## config.mk

```make
export PLATFORM = ihp-sg13g2
export DESIGN_NAME = branch_resolve_unit
export DESIGN_NICKNAME = d
export VERILOG_FILES = /design/src/rtl/branch_pkg.sv /design/src/rtl/sat_counter.sv /design/src/rtl/branch_resolve_unit.sv
export SDC_FILE = /design/constraint.sdc
export NUM_CORES = 1
export LEC_CHECK = 0
export BUFFER_PORTS_ARGS = -buffer_cell sg13g2_buf_2
export CAP_MARGIN = 25
export CORE_MARGIN = 20
export CORE_UTILIZATION = 53
export DETAILED_ROUTE_END_ITERATION = 6
export GPL_ROUTABILITY_DRIVEN = 0
export PLACE_DENSITY = 0.83
export RECOVER_POWER = 25
export SYNTH_ARGS = -nofsm -noshare
export SYNTH_HDL_FRONTEND = slang
export SYNTH_HIERARCHICAL = 1
export SYNTH_SLANG_ARGS = --single-unit
export TNS_END_PERCENT = 20
```

## constraint.sdc

```tcl
create_clock -name clk -period 4.35 [get_ports clk]
set_input_delay 1.0875 -clock clk [delete_from_list [all_inputs] [get_ports clk]]
set_output_delay 1.0875 -clock clk [all_outputs]
set_load 0.01 [all_outputs]
```

## src/rtl/branch_pkg.sv

```systemverilog
// -----------------------------------------------------------------------------
// branch_pkg
// Shared types and defaults for the execute-stage branch resolution logic.
//   bru_state_t       : recovery FSM state (IDLE / RECOVER)
//   CNT_WIDTH_DEFAULT : default width of the performance counters
//   DATA_WIDTH_DEFAULT: default address/data width
// -----------------------------------------------------------------------------
package branch_pkg;

  typedef enum logic {
    IDLE    = 1'b0,
    RECOVER = 1'b1
  } bru_state_t;

  localparam int unsigned CNT_WIDTH_DEFAULT  = 32'd16;
  localparam int unsigned DATA_WIDTH_DEFAULT = 32'd32;

endpackage

```

## src/rtl/sat_counter.sv

```systemverilog
// -----------------------------------------------------------------------------
// sat_counter
// Up-counter that sticks at all-ones instead of wrapping.
//   clk   : clock, rising edge
//   rst_n : asynchronous active-low reset, clears the count
//   inc   : add one this cycle (ignored once saturated)
//   count : registered count value
// -----------------------------------------------------------------------------
module sat_counter #(
  parameter int unsigned WIDTH = 32'd16
) (
  input  logic             clk,
  input  logic             rst_n,
  input  logic             inc,
  output logic [WIDTH-1:0] count
);

  logic [WIDTH-1:0] count_r;

  // Count register: increments on inc until all-ones, then holds.
  always_ff @(posedge clk or negedge rst_n) begin
    if (!rst_n) begin
      count_r <= {WIDTH{1'b0}};
    end else if (inc && (count_r != {WIDTH{1'b1}})) begin
      count_r <= count_r + WIDTH'(1'b1);
    end
  end

  assign count = count_r;

endmodule

```

## src/rtl/branch_resolve_unit.sv

```systemverilog
// -----------------------------------------------------------------------------
// branch_resolve_unit
// Carries the decode-stage static prediction into execute, compares it with the
// resolved condition and, on a mismatch, raises a one-cycle registered
// redirect/flush. Also counts resolved and mispredicted branches (saturating).
//   clk, rst_n          : clock / asynchronous active-low reset
//   valid_d, Branch_d   : decode slot is real / is a conditional branch
//   predict_taken_d     : predictor verdict for the decode instruction
//   PC_d, ImmExt_d      : decode PC and branch offset
//   stall_e             : hold the execute register, no resolution
//   EQ_e                : branch condition for the instruction in execute
//   redirect_valid      : fetch must load redirect_pc (same as flush_fd)
//   redirect_pc         : correct next PC after a mispredict
//   flush_fd            : kill IF/ID contents this cycle
//   branch_count        : resolved branches
//   mispredict_count    : mispredicted branches
// -----------------------------------------------------------------------------
module branch_resolve_unit
  import branch_pkg::*;
#(
  parameter int unsigned DATA_WIDTH = DATA_WIDTH_DEFAULT,
  parameter int unsigned CNT_WIDTH  = CNT_WIDTH_DEFAULT
) (
  input  logic                  clk,
  input  logic                  rst_n,
  input  logic                  valid_d,
  input  logic                  Branch_d,
  input  logic                  predict_taken_d,
  input  logic [DATA_WIDTH-1:0] PC_d,
  input  logic [DATA_WIDTH-1:0] ImmExt_d,
  input  logic                  stall_e,
  input  logic                  EQ_e,
  output logic                  redirect_valid,
  output logic [DATA_WIDTH-1:0] redirect_pc,
  output logic                  flush_fd,
  output logic [CNT_WIDTH-1:0]  branch_count,
  output logic [CNT_WIDTH-1:0]  mispredict_count
);

  bru_state_t            state_r;
  bru_state_t            next_state_s;

  logic                  v_e_r;
  logic                  br_e_r;
  logic                  pt_e_r;
  logic [DATA_WIDTH-1:0] target_e_r;
  logic [DATA_WIDTH-1:0] pc4_e_r;
  logic [DATA_WIDTH-1:0] redirect_pc_r;

  logic                  resolve_s;
  logic                  mispredict_s;
  logic                  kill_slot_s;
  logic [DATA_WIDTH-1:0] correct_pc_s;

  // Resolution and mispredict detection for the instruction in execute.
  always_comb begin
    resolve_s    = 1'b0;
    mispredict_s = 1'b0;
    correct_pc_s = pc4_e_r;
    kill_slot_s  = 1'b0;
    if (!stall_e && v_e_r && br_e_r) begin
      resolve_s    = 1'b1;
      mispredict_s = (EQ_e != pt_e_r);
    end else begin
      resolve_s    = 1'b0;
      mispredict_s = 1'b0;
    end
    if (EQ_e) begin
      correct_pc_s = target_e_r;
    end else begin
      correct_pc_s = pc4_e_r;
    end
    // The decode slot is wrong-path both in the mispredict cycle and during RECOVER.
    kill_slot_s = mispredict_s || (state_r == RECOVER);
  end

  // FSM state register.
  always_ff @(posedge clk or negedge rst_n) begin
    if (!rst_n) begin
      state_r <= IDLE;
    end else begin
      state_r <= next_state_s;
    end
  end

  // FSM next-state logic: RECOVER lasts exactly one cycle, stall or not.
  always_comb begin
    next_state_s = state_r;
    case (state_r)
      IDLE: begin
        if (mispredict_s) begin
          next_state_s = RECOVER;
        end else begin
          next_state_s = IDLE;
        end
      end
      RECOVER: next_state_s = IDLE;
      default: next_state_s = IDLE;
    endcase
  end

  // FSM outputs: redirect and flush are a decode of the state register.
  always_comb begin
    redirect_valid = 1'b0;
    flush_fd       = 1'b0;
    case (state_r)
      RECOVER: begin
        redirect_valid = 1'b1;
        flush_fd       = 1'b1;
      end
      IDLE: begin
        redirect_valid = 1'b0;
        flush_fd       = 1'b0;
      end
      default: begin
        redirect_valid = 1'b0;
        flush_fd       = 1'b0;
      end
    endcase
  end

  // Redirect target, latched when IDLE detects a mispredict.
  always_ff @(posedge clk or negedge rst_n) begin
    if (!rst_n) begin
      redirect_pc_r <= {DATA_WIDTH{1'b0}};
    end else if ((state_r == IDLE) && mispredict_s) begin
      redirect_pc_r <= correct_pc_s;
    end
  end

  assign redirect_pc = redirect_pc_r;

  // Execute pipeline register: capture decode, insert bubble on kill, hold on stall.
  always_ff @(posedge clk or negedge rst_n) begin
    if (!rst_n) begin
      v_e_r      <= 1'b0;
      br_e_r     <= 1'b0;
      pt_e_r     <= 1'b0;
      target_e_r <= {DATA_WIDTH{1'b0}};
      pc4_e_r    <= {DATA_WIDTH{1'b0}};
    end else if (!stall_e) begin
      if (kill_slot_s) begin
        v_e_r  <= 1'b0;
        br_e_r <= 1'b0;
        pt_e_r <= 1'b0;
      end else begin
        v_e_r      <= valid_d;
        br_e_r     <= Branch_d;
        pt_e_r     <= predict_taken_d;
        target_e_r <= PC_d + ImmExt_d;
        pc4_e_r    <= PC_d + DATA_WIDTH'(32'd4);
      end
    end
  end

  sat_counter #(.WIDTH(CNT_WIDTH)) u_branch_cnt (
    .clk   (clk),
    .rst_n (rst_n),
    .inc   (resolve_s),
    .count (branch_count)
  );

  sat_counter #(.WIDTH(CNT_WIDTH)) u_mispredict_cnt (
    .clk   (clk),
    .rst_n (rst_n),
    .inc   (mispredict_s),
    .count (mispredict_count)
  );

endmodule

```

==> results.toml <==
[placement]
place_inst = 997
port_buffers = 136
hpwl_um = 20200

[grt]
grt_pass1_wl_um = 40000
antenna_found_initial = 0
use_metal2_pct = 21.3
track_usage_pct = 8.60
grt_pass1_vias = 6291
grt_max_degree = 17
use_metal3_pct = 13.5
top_usage_layer = "Metal2"
grt_overflow_total = 0
use_metal4_pct = 0.458

[sta]
finalSetupViolations = 0
slew_violations = 0
final.period_utilization_pct = 70.3
rsz0062_at_grt = "false"
worstMarginPinSlew_ps = 548
fin_crit_ps = 3060
drv_fanout = 1
final.setup.tns_ps = 0
relSlewSlack_pct = 78.1
final-hold-violation-count = 0
clock.fmax_mhz = 327
worst_clock_skew_ps = 7.20

[worst_setup_path]
path_cells = "buf_2 > and4_1 > and3_1 > and4_1 > and4_1 > and4_1 > and4_1 > and2_2 > nand3_1 > nor2_2 > nand4_1 > xor2_1 > o21ai_1"
path_common_cell = "and4_1"
rrSetupSlack_ps = 2700
critPathKind = "in2reg"
cpPeakStageDelay_ps = 250
critPathLaunchType = "input pin"
cp_slowest_cell = "and4_1"
path_max_fanout = 8
cp-end-kind = "flip-flop"
cp.required_ps = 4580
cp_data_arrival_time_ps = 3290

[clock_tree]
clk_path_buf_depth = 3
cts_resized = 0
clkSinkCount = 132
numCtsBuffers = 49
root_buffer = "buf_8"
hold_buffers = 0
cts_tree = "built"
clock_latency_ps = 370
postCtsSetupRepairBufs = 0
htree_levels = 5
cts.clk_slew.worst_paths_ps = 20

[power]
power.density_mw_per_mm2 = 259
peakVddDrop_mv = 2.83
p_leak_nw = 646

[drt]
drc = 0
dr.first_iter.drc_count = 355
wl_per_cell_um = 24.5
wl_um = 25700
vias = 6369
viasPerCell = 6.07
ant_nets = 0
firstDrtPassIters = 4

[floorplanning]
die_area_sq_mm = 0.0401
die_h_um = 200
rows = 41
die_x_um = 200
start_util_pct = 54.9
n_tap_cell = 0
io_pins = 137
core_sq_mm = 0.0248

[final_layout]
antenna_cells = 0
final-instance-count-excl-fill = 1050
area_delta_synth_final_pct = 19.6
drive_above_1_share_pct = 18.1
fillCellCount = 1216
nNetsFinal = 1119

[synth]
synthFlopType = "dfrbpq_1"
yosysWarningCount = 5
synth_seq_cells = 132
syn-num-nets = 931
syn_area_sq_mm = 0.0136
synth_cell_type_count = 32
synthCells = 860
synth.avg_cell_area_sq_um = 15.8
ys_seq_area_share_pct = 47.6

[min_path]
min_path_type = "reg2reg"

[outcome]
violations = "fanout limit"
status = "finished, violations left"

[flow_run]
drv_cap = 0
==> through the flow <==
stage / power [mW] / setup WS (ps) / cell area, sq um / util (%) / hold slack (ps)
detailed placement: 2.70 / 930 / 14700 / 59.5 / 274
floorplan: 2.43 / 1200 / 13600 / - / 260
global route: 4.38 / 1140 / 16300 / 65.6 / 289
global placement: 2.68 / 983 / 14700 / 59.5 / 269
finish: 4.21 / 1290 / 16300 / 65.6 / 277
CTS: 4.24 / 1300 / 16300 / 65.6 / 281
==> power by group <==
| group | internal, mW | switching (mW) |
|---|---|---|
| Sequential | 2.01 | 0.108 |
| Combinational | 0.267 | 0.305 |
| Clock | 1.09 | 0.436 |
==> per-layer routing <==
layer | vias to the layer above | wire length (um) | share of wire [%]
Metal4 | 2 | 967 | 3.8
Metal2 | 2816 | 13400 | 52
Metal3 | 140 | 11300 | 44
Metal1 | 3411 | - | -
Metal5 | - | 10 | 0.039
==> cells in the mapped netlist, types with 6 or more instances <==
library cell,count,area (sq um)
inv_1,24,131
or2_1,12,109
dfrbpq_1,132,6470
nand2b_1,6,54.4
and4_1,14,203
nand3_1,13,118
nor2_1,80,581
nor2b_1,38,345
buf_2,10,90.7
nand2_1,86,624
buf_1,45,327
and2_1,18,163
a21o_1,10,127
nand4_1,15,163
a22oi_1,13,141
a21oi_1,109,989
and3_1,6,76.2
nor3_1,11,99.8
a221oi_1,7,102
xnor2_1,60,871
xor2_1,36,523
mux2_1,12,218
o21ai_1,79,717
==> final timing paths <==
check                             from                         to  cells past startpoint
min in group asynchronous        rst_n             redirect_pc[6]                      1
setup reg to reg                br_e_r            redirect_pc[28]                      7
hold / removal             pc4_e_r[25]                pc4_e_r[25]                      2
max in group asynchronous        rst_n  u_mispredict_cnt/count[4]                      5
hold reg to reg            pc4_e_r[25]                pc4_e_r[25]                      2
setup / recovery               PC_d[2]                pc4_e_r[31]                     13
==> critical path: cells and delay by family <==
kind	cells	cell delay [ps]
buffers and inverters	1	100
and+or+nand+nor	10	1880
xor gates and xnor gates	1	130
AOI/OAI and AO/OA	1	90
==> cells by family (layout without fill, tap and decap cells) <==
kind of cell              after synthesis  in the layout  synth area share, %
muxes                                  12             12                 1.60
DFF                                   132            132                 47.6
buffers and inverters                  85            275                 4.94
xor gates and xnor gates               96             96                 10.3
and+or+nand+nor                       317            317                 20.4
AOI/OAI and AO/OA                     218            218                 15.3
==> registers in the layout, summed over array words and instances (netlist names) <==
register / count
state_r: 1
target_e_r: 32
u_branch_cnt/count: 16
pc4_e_r: 32
br_e_r: 1
u_mispredict_cnt/count: 16
redirect_pc: 32
pt_e_r: 1
v_e_r: 1
==> area by class of cell <==
| class | count | area, sq um | share of cell area [%] |
|---|---|---|---|
| clock buffer | 49 | 1500 | 9.25 |
| clock inverter | 4 | 21.8 | 0.134 |
| inverter | 24 | 131 | 0.804 |
| multi-input combinational | 643 | 6450 | 39.7 |
| sequential | 132 | 6470 | 39.8 |
| timing repair buffer | 198 | 1680 | 10.3 |
==> cell usage in the layout, fill, tap and decap left out <==
master,n
a21o_1,10
a21oi_1,109
a221oi_1,7
a22oi_1,13
and2_1,18
and2_2,3
and3_1,6
and4_1,15
and4_2,3
buf_1,64
buf_16,16
buf_2,134
buf_8,33
dfrbpq_1,132
inv_1,28
mux2_1,12
nand2_1,86
nand2b_1,6
nand3_1,13
nand3b_1,4
nand4_1,15
nor2_1,80
nor2_2,1
nor2b_1,38
nor3_1,11
nor4_1,4
o21ai_1,79
or2_1,12
or3_1,1
or4_1,1
xnor2_1,60
xor2_1,36
Power figures use the tool's default switching activity.
